## src/rtl/clz_seq_pkg.sv

```systemverilog
// ---------------------------------------------------------------------------
// clz_seq_pkg
//
// Shared definitions for the multicycle leading-zero/leading-one count unit:
//   - datapath widths (operand, half operand, core count, result)
//   - op encodings for CLZ / CLO
//   - FSM state encoding used by the clz_seq top level
//
// Configuration macro consumed elsewhere in this slice: CLZSEQ_CLO_EN
// (enables the CLO operand inversion in clz_seq).
// ---------------------------------------------------------------------------
package clz_seq_pkg;

  // Full operand width and the half that the shared count core evaluates.
  localparam int DATA_W = 32;
  localparam int HALF_W = 16;

  // Core count 0..16 needs 5 bits; final result 0..32 needs 6 bits.
  localparam int CNT_W  = 5;
  localparam int RES_W  = 6;

  // Operation select carried on the op port.
  localparam logic OP_CLZ = 1'b0;
  localparam logic OP_CLO = 1'b1;

  // Sequencer states: IDLE waits for start, HI counts the upper half,
  // LO counts the lower half (only when the upper half is all zero),
  // DONE presents the one-cycle completion pulse.
  typedef enum logic [1:0] {
    IDLE = 2'd0,
    HI   = 2'd1,
    LO   = 2'd2,
    DONE = 2'd3
  } state_t;

endpackage

```

## src/rtl/clz_seq_if.sv

```systemverilog
// ---------------------------------------------------------------------------
// clz_seq_if
//
// Request/response bundle between the CPU control FSM (master) and the
// clz_seq unit (slave).
//
// Signals:
//   start  master->slave  request, sampled only while the unit is idle
//   op     master->slave  0 = CLZ, 1 = CLO, sampled with start
//   a      master->slave  32-bit operand, sampled with start
//   flush  master->slave  synchronous abort from the exception/flush path
//   busy   slave->master  high whenever the unit is not idle
//   done   slave->master  one-cycle completion pulse
//   r      slave->master  registered result 0..32, valid from done onward
// ---------------------------------------------------------------------------
interface clz_seq_if;
  import clz_seq_pkg::*;

  logic              start;
  logic              op;
  logic [DATA_W-1:0] a;
  logic              flush;
  logic              busy;
  logic              done;
  logic [RES_W-1:0]  r;

  modport master (
    output start,
    output op,
    output a,
    output flush,
    input  busy,
    input  done,
    input  r
  );

  modport slave (
    input  start,
    input  op,
    input  a,
    input  flush,
    output busy,
    output done,
    output r
  );

endinterface

```

## src/rtl/clz_seq_clz16_core.sv

```systemverilog
// ---------------------------------------------------------------------------
// clz16_core
//
// Purely combinational 16-bit leading-zero counter shared by both halves
// of the clz_seq operand.
//
// Ports:
//   din  in   16  value to count
//   zc   out  5   number of leading zeros, 0..16 (all-zero input gives 16)
//
// Structure: a tree of 2-bit leaves merged pairwise. A leaf maps
// 00->2, 01->1, 1x->0. At every merge the lower count is only added when
// the upper sub-block is entirely zero (its count equals its width);
// otherwise the upper count already is the answer.
// ---------------------------------------------------------------------------
module clz16_core
  import clz_seq_pkg::*;
(
  input  logic [HALF_W-1:0] din,
  output logic [CNT_W-1:0]  zc
);

  // Index 0 of each level is the least-significant sub-block.
  logic [1:0] lvl1 [8];   // 2-bit blocks, count 0..2
  logic [2:0] lvl2 [4];   // 4-bit blocks, count 0..4
  logic [3:0] lvl3 [2];   // 8-bit blocks, count 0..8

  // Leaves.
  always_comb begin
    for (int i = 0; i < 8; i++) begin
      lvl1[i] = 2'd0;
      if (din[2*i+1]) begin
        lvl1[i] = 2'd0;
      end else if (din[2*i]) begin
        lvl1[i] = 2'd1;
      end else begin
        lvl1[i] = 2'd2;
      end
    end
  end

  // 2-bit blocks -> 4-bit blocks.
  always_comb begin
    for (int i = 0; i < 4; i++) begin
      lvl2[i] = {1'b0, lvl1[2*i+1]};
      if (lvl1[2*i+1] == 2'd2) begin
        lvl2[i] = 3'd2 + {1'b0, lvl1[2*i]};
      end
    end
  end

  // 4-bit blocks -> 8-bit blocks.
  always_comb begin
    for (int i = 0; i < 2; i++) begin
      lvl3[i] = {1'b0, lvl2[2*i+1]};
      if (lvl2[2*i+1] == 3'd4) begin
        lvl3[i] = 4'd4 + {1'b0, lvl2[2*i]};
      end
    end
  end

  // 8-bit blocks -> full 16-bit count.
  always_comb begin
    zc = {1'b0, lvl3[1]};
    if (lvl3[1] == 4'd8) begin
      zc = 5'd8 + {1'b0, lvl3[0]};
    end
  end

endmodule

```

## src/rtl/clz_seq.sv

```systemverilog
// ---------------------------------------------------------------------------
// clz_seq
//
// Multicycle CLZ/CLO unit. One 16-bit count core is time-shared over the
// upper half (state HI) and, only when that half is all zero, the lower
// half (state LO) of a latched 32-bit operand.
//
// Ports:
//   clk    in      core clock, rising edge
//   rst_n  in      asynchronous active-low reset
//   bus    slave   clz_seq_if: start/op/a/flush in, busy/done/r out
//
// Latency from the accepting edge: 2 cycles to done when the upper half
// contains a one, 3 cycles when it is all zero. busy/done are pure state
// decodes and r is a register, so no input reaches an output
// combinationally.
//
// Configuration: CLZSEQ_CLO_EN
//   defined   - op=1 inverts the operand when it is latched (CLO)
//   undefined - op is ignored and every request is a CLZ
// ---------------------------------------------------------------------------
module clz_seq
  import clz_seq_pkg::*;
(
  input  logic       clk,
  input  logic       rst_n,
  clz_seq_if.slave   bus
);

  localparam logic [CNT_W-1:0] HALF_FULL = CNT_W'(HALF_W);

  state_t            state;
  state_t            state_nxt;

  logic [DATA_W-1:0] opnd;      // operand as counted (already inverted for CLO)
  logic [DATA_W-1:0] opnd_in;
  logic [CNT_W-1:0]  cnt;       // upper-half count captured in HI
  logic [RES_W-1:0]  r_q;

  logic [HALF_W-1:0] half;      // core input
  logic [CNT_W-1:0]  zc;        // core output

  logic              accept;

  // Operand conditioning at latch time: counting leading ones of a is the
  // same as counting leading zeros of ~a.
`ifdef CLZSEQ_CLO_EN
  assign opnd_in = (bus.op == OP_CLO) ? ~bus.a : bus.a;
`else
  assign opnd_in = bus.a;
`endif

  assign accept = (state == IDLE) && bus.start && !bus.flush;

  // Half-select mux; the core is idle (fed zero) outside HI/LO.
  always_comb begin
    half = '0;
    case (state)
      HI:      half = opnd[DATA_W-1:HALF_W];
      LO:      half = opnd[HALF_W-1:0];
      default: half = '0;
    endcase
  end

  clz16_core u_core (
    .din (half),
    .zc  (zc)
  );

  // State register.
  always_ff @(posedge clk or negedge rst_n) begin
    if (!rst_n) begin
      state <= IDLE;
    end else begin
      state <= state_nxt;
    end
  end

  // Next-state logic; flush overrides every transition.
  always_comb begin
    state_nxt = state;
    if (bus.flush) begin
      state_nxt = IDLE;
    end else begin
      case (state)
        IDLE:    if (bus.start) state_nxt = HI;
        HI:      state_nxt = (zc == HALF_FULL) ? LO : DONE;
        LO:      state_nxt = DONE;
        DONE:    state_nxt = IDLE;
        default: state_nxt = IDLE;
      endcase
    end
  end

  // Operand, partial count and result registers. r is only written on the
  // transition into DONE, so it holds the previous result through IDLE and
  // the whole next operation, and a flushed operation never touches it.
  always_ff @(posedge clk or negedge rst_n) begin
    if (!rst_n) begin
      opnd <= '0;
      cnt  <= '0;
      r_q  <= '0;
    end else begin
      if (accept) begin
        opnd <= opnd_in;
      end
      if (state == HI) begin
        cnt <= zc;
      end
      if (!bus.flush) begin
        if ((state == HI) && (zc != HALF_FULL)) begin
          r_q <= {1'b0, zc};
        end else if (state == LO) begin
          // cnt is 16 here: the upper half was all zero.
          r_q <= {1'b0, cnt} + {1'b0, zc};
        end
      end
    end
  end

  // Moore outputs.
  assign bus.busy = (state != IDLE);
  assign bus.done = (state == DONE);
  assign bus.r    = r_q;

endmodule

```

## src/flat_wrapper.sv

```systemverilog
// flat-port wrapper written by rule: the top's interface ports become plain ports
module clz_seq_flat import clz_seq_pkg::*;
  (clk, rst_n, bus_start, bus_op, bus_a, bus_flush, bus_busy, bus_done, bus_r);
  clz_seq_if bus_i ();
  input  logic clk;
  input  logic rst_n;
  input wire logic [$bits(bus_i.start)-1:0] bus_start;
  input wire logic [$bits(bus_i.op)-1:0] bus_op;
  input wire logic [$bits(bus_i.a)-1:0] bus_a;
  input wire logic [$bits(bus_i.flush)-1:0] bus_flush;
  output wire logic [$bits(bus_i.busy)-1:0] bus_busy;
  output wire logic [$bits(bus_i.done)-1:0] bus_done;
  output wire logic [$bits(bus_i.r)-1:0] bus_r;
  assign bus_i.start = bus_start;
  assign bus_i.op = bus_op;
  assign bus_i.a = bus_a;
  assign bus_i.flush = bus_flush;
  assign bus_busy = bus_i.busy;
  assign bus_done = bus_i.done;
  assign bus_r = bus_i.r;
  clz_seq u_core (.clk(clk), .rst_n(rst_n), .bus(bus_i));
endmodule
```

## config.mk

```make
export PLATFORM = asap7
export DESIGN_NAME = clz_seq_flat
export DESIGN_NICKNAME = d
export VERILOG_FILES = /design/src/rtl/clz_seq_pkg.sv /design/src/rtl/clz_seq_if.sv /design/src/rtl/clz_seq_clz16_core.sv /design/src/rtl/clz_seq.sv /design/src/flat_wrapper.sv
export SDC_FILE = /design/constraint.sdc
export NUM_CORES = 1
export LEC_CHECK = 0
export CAP_MARGIN = 20
export CELL_PAD_IN_SITES_DETAIL_PLACEMENT = 0
export CELL_PAD_IN_SITES_GLOBAL_PLACEMENT = 1
export CORE_UTILIZATION = 35
export CORNER = BC
export DETAILED_ROUTE_END_ITERATION = 10
export DONT_BUFFER_PORTS = 1
export HOLD_SLACK_MARGIN = 12.0
export PLACE_DENSITY_LB_ADDON = 0.1
export SETUP_SLACK_MARGIN = 10.0
export SLEW_MARGIN = 15
export SYNTH_ARGS = -nofsm -noshare
export SYNTH_HDL_FRONTEND = slang
export SYNTH_SLANG_ARGS = --single-unit
```

## constraint.sdc

```tcl
# times in ps, capacitances in fF
create_clock -name clk -period 320 [get_ports clk]
set_input_delay 64 -clock clk [delete_from_list [all_inputs] [get_ports clk]]
set_output_delay 64 -clock clk [all_outputs]
set_load 3 [all_outputs]
```

==> flow_summary.json, run 1 <==
{
  "port_buffers": 0,
  "routabilityCongestion": 0.574,
  "cp-start-kind": "register",
  "grt_max_degree": 46,
  "status": "completed",
  "final_cells": 460,
  "m3_wirelength_um": 410,
  "cts_sinks": 45,
  "start_util_pct": 36.4,
  "die_w_um": 12.9,
  "syn_area_um2": 41.4,
  "core_area_um2": 114,
  "synth_seq_cells": 45,
  "power_density_nw_per_um2": 21800,
  "drcViolationCount": 0,
  "synthArstFlopShare_pct": 100,
  "ys.flop_type": "DFFASRHQNx1",
  "vias": 2998,
  "pin_count": 45,
  "internal-power_uw": 673,
  "overflow": 0,
  "synth_cell_type_count": 43,
  "skew_ps": 3.16,
  "fillerInstances": 632,
  "clkTransAtPathRegs_ps": 21,
  "peakVddDrop_mv": 7.63,
  "yosysSeqAreaShare_pct": 41.2,
  "power_switching_uw": 402,
  "cp.arrival_ps": 339,
  "fmax_mhz": 3230,
  "crit_fanout": 8,
  "yosys_warnings": 1,
  "tns_ps": 0,
  "maxCapViolCount": 0,
  "dpl.hpwl_um": 641,
  "sequentialPowerShare_pct": 32.6,
  "grt_pass1_vias": 2696,
  "hp-class": "in2reg",
  "layout-drive-gt1-share_pct": 29.8,
  "routed_wl_um": 891,
  "dr.pass1.iters": 2,
  "grt_pass1_wl_um": 1390,
  "max-slew-margin-rel_pct": 52.9,
  "synthTopCellsByArea": "DFFASRHQNx1 (41%), AO21x1 (9.1%), NOR2x1 (7.4%), OA211x2 (5.1%), AND2x2 (4.2%)",
  "clock_path_buffers": 2,
  "drv_slew": 0,
  "cts_tree": "done",
  "p_sw_share_pct": 37.4,
  "m4_length_um": 66,
  "ant_nets": 0,
  "dr.first_iter.drc_count": 123,
  "clock_power_share_pct": 14.5,
  "diodes": 0,
  "cts_made_buffers": 5,
  "syn_area_per_cell_um2": 0.135,
  "synth.top_cell.area_share_pct": 41.2,
  "p_leak_nw": 25.8,
  "hold_viol": 0,
  "fin_total_pwr_mw": 1.08,
  "dp.cells": 429,
  "synth.most_common_cell": "DFFASRHQNx1",
  "die_y_um": 12.9,
  "dieArea_um2": 166,
  "std_cell_rows": 39,
  "worst_setup_path_end_kind": "register",
  "period_share_pct": 96.8,
  "area_growth_pct": 18.9,
  "grt_usage_pct": 6.61,
  "power_frac_comb_pct": 52.9,
  "tightest_slew_ps": 151,
  "synth_commonest_cells": "DFFASRHQNx1 (45), AO21x1 (43), INVx1 (38), NOR2x1 (35), AND2x2 (20)",
  "cts-root-buf": "BUFx4",
  "wl_m2_um": 383,
  "cts_max_level": 2,
  "clkLatencyLatePin_ps": 44,
  "crit_type": "reg2reg",
  "crit_required_ps": 350,
  "synthCells": 306,
  "synth_top_area_cell": "DFFASRHQNx1",
  "fin_crit_ps": 310,
  "grt_setup_unrepaired": "yes",
  "nNetsFinal": 419,
  "vias_per_cell": 6.52,
  "setup_viol_count_final": 0,
  "routedWlPerCell_um": 1.94
}
path summary, 6_finish.rpt:
check | startpoint | to | slack [ps] | cells past startpoint
worst max-delay path | u_core.state[0] | u_core.bus.r[2] | 10 | 13
worst min-delay path | bus_a[31] | u_core.opnd[31] | 19 | 1
min in group asynchronous | rst_n | u_core.opnd[13] | 48 | 1
max in group asynchronous | rst_n | u_core.bus.r[2] | 243 | 1
worst min register to register | u_core.cnt[1] | u_core.cnt[1] | 38 | 1
worst max register to register | u_core.state[0] | u_core.bus.r[2] | 10 | 13
flip-flops by register name, summed over array words and instances, names as in the netlist:
| name | count |
|---|---|
| u_core.bus.r | 6 |
| u_core.cnt | 5 |
| u_core.opnd | 32 |
| u_core.state | 2 |
cells by family (layout without fill, tap and decap cells):
logic type                 count (synthesis)  after routing  synth area share, %
AOI/OAI and AO/OA                         99             99                 26.1
xor gates and xnor gates                   5              5                 1.97
adders and majority gates                  3              3                 1.13
buffers and inverters                     55             86                 7.82
DFF                                       45             45                 41.2
other                                      1             45                0.106
and+or+nand+nor                           98             99                 21.7
repair_timing:
action | CTS | global route
resized for setup | 2 | 8
pin swaps | 1 | 10
gates cloned | 3 | 3
hold buffers | 2 | 0
setup buffers | 7 | 8
setup endpoints to repair | 1 | 1
endpoints found under the hold margin | 46 | 0
stage by stage:
step	setup slack (ps)	instance area [µm²]	hold slack, ps	utilization [%]
floorplan	5.85	43.3	37.0	-
global placement	7.53	45.7	37.8	40.2
detailed placement	5.50	45.7	38.3	40.2
CTS	10.1	47.9	18.0	42.1
global route	4.07	49.3	16.3	43.3
finish	10.4	49.3	18.7	43.3
critical path, stage by stage (launching register included):
cell and delay (ps):
DFFASRHQNx1 44, BUFx6f 18, BUFx12f 14, BUFx3 14
OR3x1 20, AND4x1 15, AND2x2 16, AO221x1 23
AND2x2 19, FAx1 22, XOR2x2 32, XNOR2x2 24
OA211x2 22, AOI21x1 9
placed cells by master (no fill, tap or decap), drive strengths merged, types with 2 or more instances in the layout:
| cell | count |
|---|---|
| AOI21 | 4 |
| INV | 42 |
| AND2 | 23 |
| OAI21 | 5 |
| NAND2 | 10 |
| AOI211 | 3 |
| AND4 | 7 |
| OR4 | 3 |
| AND3 | 2 |
| AO22 | 3 |
| OA21 | 10 |
| DFFASRHQN | 45 |
| AOI22 | 2 |
| NOR2 | 35 |
| OAI22 | 2 |
| AO221 | 2 |
| OA211 | 18 |
| XNOR2 | 4 |
| OR3 | 15 |
| MAJ | 2 |
| TIEHI | 45 |
| BUF | 44 |
| AO21 | 44 |
power groups by stage:
stage	clock network, mW	logic [mW]	registers, mW
4_1_cts	0.161	0.546	0.352
2_1_floorplan	0	0.471	0.351
5_1_grt	0.166	0.595	0.356
6_report	0.156	0.569	0.350
3_3_place_gp	0	0.526	0.359
3_5_place_dp	0	0.527	0.358
area by class of cell:
| type | count | area [µm²] | area share [%] |
|---|---|---|---|
| Clock buffer | 8 | 1.09 | 2.22 |
| Inverter | 40 | 1.81 | 3.67 |
| Multi-Input combinational cell | 206 | 21.2 | 43.1 |
| Sequential cell | 45 | 17.1 | 34.6 |
| Tap cell | 78 | 2.27 | 4.62 |
| Tie cell | 45 | 1.97 | 4.00 |
| Timing Repair Buffer | 36 | 3.69 | 7.49 |
| Timing Repair inverter | 2 | 0.117 | 0.237 |
metal layers:
| layer | part of all wire, % | track usage [%] | vias to the layer above |
|---|---|---|---|
| M1 | - | - | 1154 |
| M2 | 43 | 15.2 | 1694 |
| M3 | 46 | 12.8 | 122 |
| M4 | 7.4 | 2.25 | 28 |
| M5 | 3.5 | 2.10 | 0 |
| M6 | 0 | 0 | 0 |
| M7 | 0 | 0 | - |
Note: power is estimated with default switching activity, not from simulation.
==> run 2: changes to the inputs <==
--- a/config.mk
+++ b/config.mk
@@ -18,4 +18,6 @@
 export SLEW_MARGIN = 15
 export SYNTH_ARGS = -nofsm -noshare
 export SYNTH_HDL_FRONTEND = slang
+export SYNTH_HIERARCHICAL = 1
+export SYNTH_MINIMUM_KEEP_SIZE = 0
 export SYNTH_SLANG_ARGS = --single-unit
==> run 2 against run 1 <==
The run now ends with setup timing unresolved. Clock power fell by 28%. Wire length down 14%. Non-clock buffer count up 7. Largest cell class unchanged. Largest power group unchanged.
==> flow_summary.json, run 2 <==
{
  "maxCapViolCount": 0,
  "ys.flop_type": "DFFASRHQNx1",
  "largest_reg_flops": 32,
  "crit_fanout": 8,
  "drv_slew": 0,
  "cts_tree": "done",
  "diodes": 0,
  "grt_usage_pct": 6.35,
  "skew_ps": 4.71,
  "yosysSeqAreaShare_pct": 44.6,
  "layout_common_cells": "DFFASRHQNx1 (45), TIEHIx1 (45), AO21x1 (42)",
  "period_share_pct": 101,
  "synth.top_cell.area_share_pct": 44.6,
  "dieArea_um2": 155,
  "clkLatencyLatePin_ps": 42,
  "hold_viol": 0,
  "slowest_delay_ps": 48,
  "pin_count": 45,
  "final_util_pct": 43.6,
  "vias_per_cell": 6.41,
  "synth.most_common_cell": "DFFASRHQNx1",
  "dpl.hpwl_um": 556,
  "path_buf_inv": 4,
  "dr.pass1.iters": 3,
  "routedWlPerCell_um": 1.82,
  "cp.arrival_ps": 353,
  "fin_crit_ps": 324,
  "cp-start-kind": "register",
  "synthArstFlopShare_pct": 100,
  "hp-class": "in2reg",
  "setup_slack_ps": -4.34,
  "ant_nets": 0,
  "syn_area_um2": 38.2,
  "status": "finished, violations left",
  "fillerInstances": 559,
  "wl_m2_um": 316,
  "area_growth_pct": 21.9,
  "core_area_um2": 107,
  "p_leak_nw": 22.7,
  "synth_commonest_cells": "DFFASRHQNx1 (45), AO21x1 (42), NOR2x1 (39), INVx1 (26), OAI22x1 (17)",
  "tightest_slew_ps": 158,
  "start_util_pct": 35.8,
  "synthTopCellsByArea": "DFFASRHQNx1 (45%), AO21x1 (9.6%), NOR2x1 (8.9%), OAI22x1 (6.5%), INVx1 (3.0%)",
  "clock_path_buffers": 2,
  "final_cells": 420,
  "placement.setup.worst_slack_ps": -6.76,
  "port_buffers": 0,
  "max-slew-margin-rel_pct": 50.6,
  "grt_max_degree": 46,
  "vias": 2691,
  "grt_pass1_wl_um": 1250,
  "routed_wl_um": 765,
  "holdWs_ps": 19.1,
  "cts-root-buf": "BUFx2",
  "cts_sinks": 45,
  "dp.cells": 404,
  "clkTransAtPathRegs_ps": 33,
  "grt_setup_unrepaired": "yes",
  "drcViolationCount": 0,
  "crit_slowest_cell": "DFFASRHQNx1",
  "violations": "setup timing",
  "largest-register": "u_core/opnd",
  "crit_chain": "BUFx6f, INVx5, NAND2x2, BUFx6f, OAI22x1, INVx1, AO21x1, AO221x1, AO32x2, AND2x4, FAx1, XNOR2x2, XNOR2x2, AO221x1, OA21x2",
  "crit_required_ps": 349,
  "syn_area_per_cell_um2": 0.147,
  "tns_ps": -10.8,
  "crit_type": "reg2reg",
  "die_y_um": 12.5,
  "routabilityCongestion": 0.544,
  "synth_seq_cells": 45,
  "setup_viol_count_final": 3,
  "grt_pass1_vias": 2592,
  "fmax_mhz": 3080,
  "std_cell_rows": 38,
  "m4_length_um": 46,
  "nNetsFinal": 381,
  "synthCells": 261,
  "yosys_warnings": 34,
  "peakVddDrop_mv": 6.06,
  "power_density_nw_per_um2": 23300,
  "cts_max_level": 2,
  "synth_top_area_cell": "DFFASRHQNx1",
  "layout-drive-gt1-share_pct": 27.0,
  "worst_setup_path_end_kind": "register",
  "overflow": 0,
  "synth_cell_type_count": 36,
  "dr.first_iter.drc_count": 66,
  "cts_made_buffers": 5,
  "die_w_um": 12.5,
  "path_delay_family": "compound AO/OA/AOI/OAI gates",
  "m3_wirelength_um": 372
}
-- run 2: cell types whose count changed after synthesis, moves of 5 or more --
cell / delta
AND2x2: -15
AND3x1: +5
INVx1: -12
OA211x2: -13
OAI22x1: +15
OR3x1: -11
-- run 2: per-stage QoR --
step | power [mW] | instance area, µm²
floorplan | 0.817 | 40.6
global route | 1.13 | 46.6
finish | 1.08 | 46.6
CTS | 1.09 | 46.6
detailed placement | 0.954 | 45.1
global placement | 0.952 | 45.1
-- run 2: cell families (layout without fill, tap and decap cells) --
kind of cell | Yosys count | after routing | synth area share, %
buf+inv | 41 | 80 | 6.25
compound gates | 91 | 91 | 27.7
fa+ha+maj | 2 | 2 | 0.877
xor+xnor | 2 | 2 | 0.839
other cells | 1 | 45 | 0.114
flops | 45 | 45 | 44.6
simple gates | 79 | 79 | 19.6
-- run 2: layout make-up --
class                   count  area [µm²]  share of cell area (%)
clock buffers               7       0.612                    1.31
clock inverters             1      0.0729                   0.156
inverters                  29        1.46                    3.13
multi-input cells         174        18.9                    40.6
flip-flops and latches     45        17.1                    36.6
well taps                  76        2.22                    4.75
tie cells                  45        1.97                    4.22
repair buffers             43        4.29                    9.20
-- run 2: worst paths after layout --
path	start	cells after the start	endpoint	slack [ps]
worst max-delay path	u_core/state[0]	15	u_core/bus.r[2]	-4
worst min-delay path	bus_a[16]	1	u_core/opnd[16]	19
worst max register to register	u_core/state[0]	15	u_core/bus.r[2]	-4
worst min register to register	u_core/bus.r[0]	1	u_core/bus.r[0]	38
max in group asynchronous	rst_n	1	u_core/opnd[9]	237
min in group asynchronous	rst_n	1	u_core/bus.r[4]	44
-- run 2: power by group --
group | leakage, nW | internal, mW | switching, mW
Clock | 0.462 | 0.0411 | 0.0708
Sequential | 5.12 | 0.281 | 0.0616
Combinational | 17.1 | 0.329 | 0.300
-- run 2: repair_timing --
item / in CTS / in global routing
pin swaps: 10 / 13
setup buffers: 4 / 0
cloned: 2 / 0
endpoints found under the setup margin: 6 / 7
resized for setup: 6 / 1
hold buffers: 2 / 0
endpoints found under the hold margin: 46 / 0
-- run 2: routing by layer --
metal | vias to the layer above | global-route usage [%] | part of all wire (%)
M2 | 1512 | 14.2 | 41
M3 | 109 | 12.5 | 49
M7 | - | 0 | 0
M5 | 0 | 2.10 | 4.1
M4 | 29 | 2.32 | 6.0
M1 | 1041 | - | -
M6 | 0 | 0 | 0
==> run 3: changes to the inputs <==
--- a/config.mk
+++ b/config.mk
@@ -8,13 +8,14 @@
 export CAP_MARGIN = 20
 export CELL_PAD_IN_SITES_DETAIL_PLACEMENT = 0
 export CELL_PAD_IN_SITES_GLOBAL_PLACEMENT = 1
-export CORE_UTILIZATION = 35
+export CORE_UTILIZATION = 45
 export CORNER = BC
 export DETAILED_ROUTE_END_ITERATION = 10
 export DONT_BUFFER_PORTS = 1
 export HOLD_SLACK_MARGIN = 12.0
 export PLACE_DENSITY_LB_ADDON = 0.1
 export SETUP_SLACK_MARGIN = 10.0
+export SKIP_LAST_GASP = 1
 export SLEW_MARGIN = 15
 export SYNTH_ARGS = -nofsm -noshare
 export SYNTH_HDL_FRONTEND = slang
==> run 3 against run 2 <==
The flow still finishes with violations (setup timing). Via count up 0.15%. Sequential share of layout area up 0.62 points. Wire length down 8.8%. Sequential cell count unchanged. Clock skew down 0.46 ps. Global-route usage up 0.55 points. Combinational power down 6.5%. Utilization up 12 points. Critical endpoint is now u_core/bus.r[3]. Largest cell class unchanged. Largest power group unchanged. Highest routed layer unchanged.
==> flow_summary.json, run 3 (same netlist as run 2, synthesis figures left out) <==
{
  "cts_made_buffers": 5,
  "setup_slack_ps": -5.45,
  "drv_slew": 0,
  "dieArea_um2": 126,
  "status": "finished, violations left",
  "die_w_um": 11.2,
  "clock_power_share_pct": 10.6,
  "routed_wl_um": 698,
  "grt_setup_unrepaired": "yes",
  "power_frac_comb_pct": 56.5,
  "dr.pass1.iters": 3,
  "place_area_um2": 44.4,
  "power_switching_uw": 419,
  "port_buffers": 0,
  "maxCapViolCount": 0,
  "skew_ps": 4.25,
  "routedWlPerCell_um": 1.72,
  "largest_reg_flops": 32,
  "cts_max_level": 2,
  "cts_sinks": 45,
  "pin_count": 45,
  "cts-root-buf": "BUFx2",
  "final_cells": 406,
  "vias": 2695,
  "max-slew-margin-rel_pct": 53.6,
  "overflow": 0,
  "worst_setup_path_end_kind": "register",
  "power_density_nw_per_um2": 22700,
  "grt_usage_pct": 6.89,
  "dr.first_iter.drc_count": 57,
  "dp.cells": 389,
  "violations": "setup timing",
  "sequentialPowerShare_pct": 33.0,
  "die_y_um": 11.2,
  "dpl.hpwl_um": 519,
  "crit_required_ps": 348,
  "ant_nets": 0,
  "drcViolationCount": 0,
  "crit_type": "reg2reg",
  "fillerInstances": 478,
  "final_util_pct": 56.0,
  "clock_path_buffers": 2,
  "cts_tree": "done",
  "diodes": 0,
  "fmax_mhz": 3070,
  "std_cell_rows": 33,
  "crit_fanout": 5,
  "fin_total_pwr_mw": 1.04,
  "core_area_um2": 81.8,
  "largest-register": "u_core/opnd",
  "grt_pass1_vias": 2518,
  "grt_max_degree": 46,
  "tightest_slew_ps": 148,
  "p_leak_nw": 22.4,
  "p_sw_share_pct": 40.2,
  "period_share_pct": 102,
  "routabilityCongestion": 0.561,
  "clkTransAtPathRegs_ps": 30,
  "internal-power_uw": 622,
  "area_growth_pct": 19.9,
  "cp-start-kind": "register",
  "layout_common_cells": "DFFASRHQNx1 (45), TIEHIx1 (45), AO21x1 (42)",
  "peakVddDrop_mv": 4.64,
  "start_util_pct": 46.8,
  "nNetsFinal": 377,
  "setup_viol_count_final": 4,
  "clkLatencyLatePin_ps": 41,
  "fin_area_um2": 45.8,
  "hp-class": "in2reg",
  "cp.arrival_ps": 353,
  "fin_crit_ps": 325,
  "holdWs_ps": 20.2,
  "grt_pass1_wl_um": 1130,
  "layout-drive-gt1-share_pct": 26.2,
  "vias_per_cell": 6.64,
  "hold_viol": 0
}
## run 3: path summary, 6_finish.rpt
path	from	to	slack [ps]	cells after the start
setup / recovery	u_core/state[1]	u_core/bus.r[3]	-5	13
hold / removal	bus_a[20]	u_core/opnd[20]	20	1
setup reg to reg	u_core/state[1]	u_core/bus.r[3]	-5	13
hold reg to reg	u_core/bus.r[0]	u_core/bus.r[0]	38	1
max in group asynchronous	rst_n	u_core/bus.r[3]	241	1
min in group asynchronous	rst_n	u_core/opnd[20]	45	1
## run 3: layer usage
layer	part of all wire (%)	routed length (µm)	global-route usage (%)	up-vias
M1	-	-	-	1033
M2	37	258	14.4	1506
M3	49	342	14.0	129
M4	8.5	59	2.81	27
M5	5.3	37	2.61	0
M6	0	0	0	0
M7	0	0	0	-
## run 3: power groups by stage
stage | logic (mW) | registers, mW | clock network, mW
finish | 0.588 | 0.343 | 0.110
global route | 0.613 | 0.348 | 0.117
CTS | 0.576 | 0.343 | 0.113
detailed placement | 0.570 | 0.349 | 0
global placement | 0.566 | 0.350 | 0
floorplan | 0.474 | 0.343 | 0
## run 3: stage by stage
step	worst slack, ps	TNS, ps
final	-5.45	-12.9
after detailed placement	-4.31	-4.31
after global placement	-4.92	-4.92
after CTS	-2.89	-4.73
after floorplan	-13.9	-17.6
after global routing	-13.8	-55.6
## run 3: final cells by class
class / instances / area, µm² / area share, %
timing repair buffer: 39 / 3.83 / 8.37
clock inverter: 1 / 0.0729 / 0.159
inverter: 29 / 1.43 / 3.12
multi-input combinational: 174 / 18.9 / 41.3
tie: 45 / 1.97 / 4.29
sequential: 45 / 17.1 / 37.2
clock buffer: 7 / 0.612 / 1.34
tap: 66 / 1.92 / 4.20
## run 3: what timing repair did
item                                    4_1_cts  5_1_grt
endpoints found under the setup margin        5        6
endpoints found under the hold margin        45        1
pin swaps                                     7        8
gates resized for setup                       0        2
hold buffers                                  1        1
gates cloned                                  0        2
setup buffers                                 1        4
## run 3: critical path: stages (launching register included)
cell and delay [ps]:
DFFASRHQNx1 50, BUFx3 19, NAND2x2 13, BUFx2 23
OAI22x1 14, OR4x1 32, BUFx3 16, OR4x1 27
INVx2 10, INVx2 6, OR5x1 35, NAND2x1 19
AND4x1 25, OA31x2 20
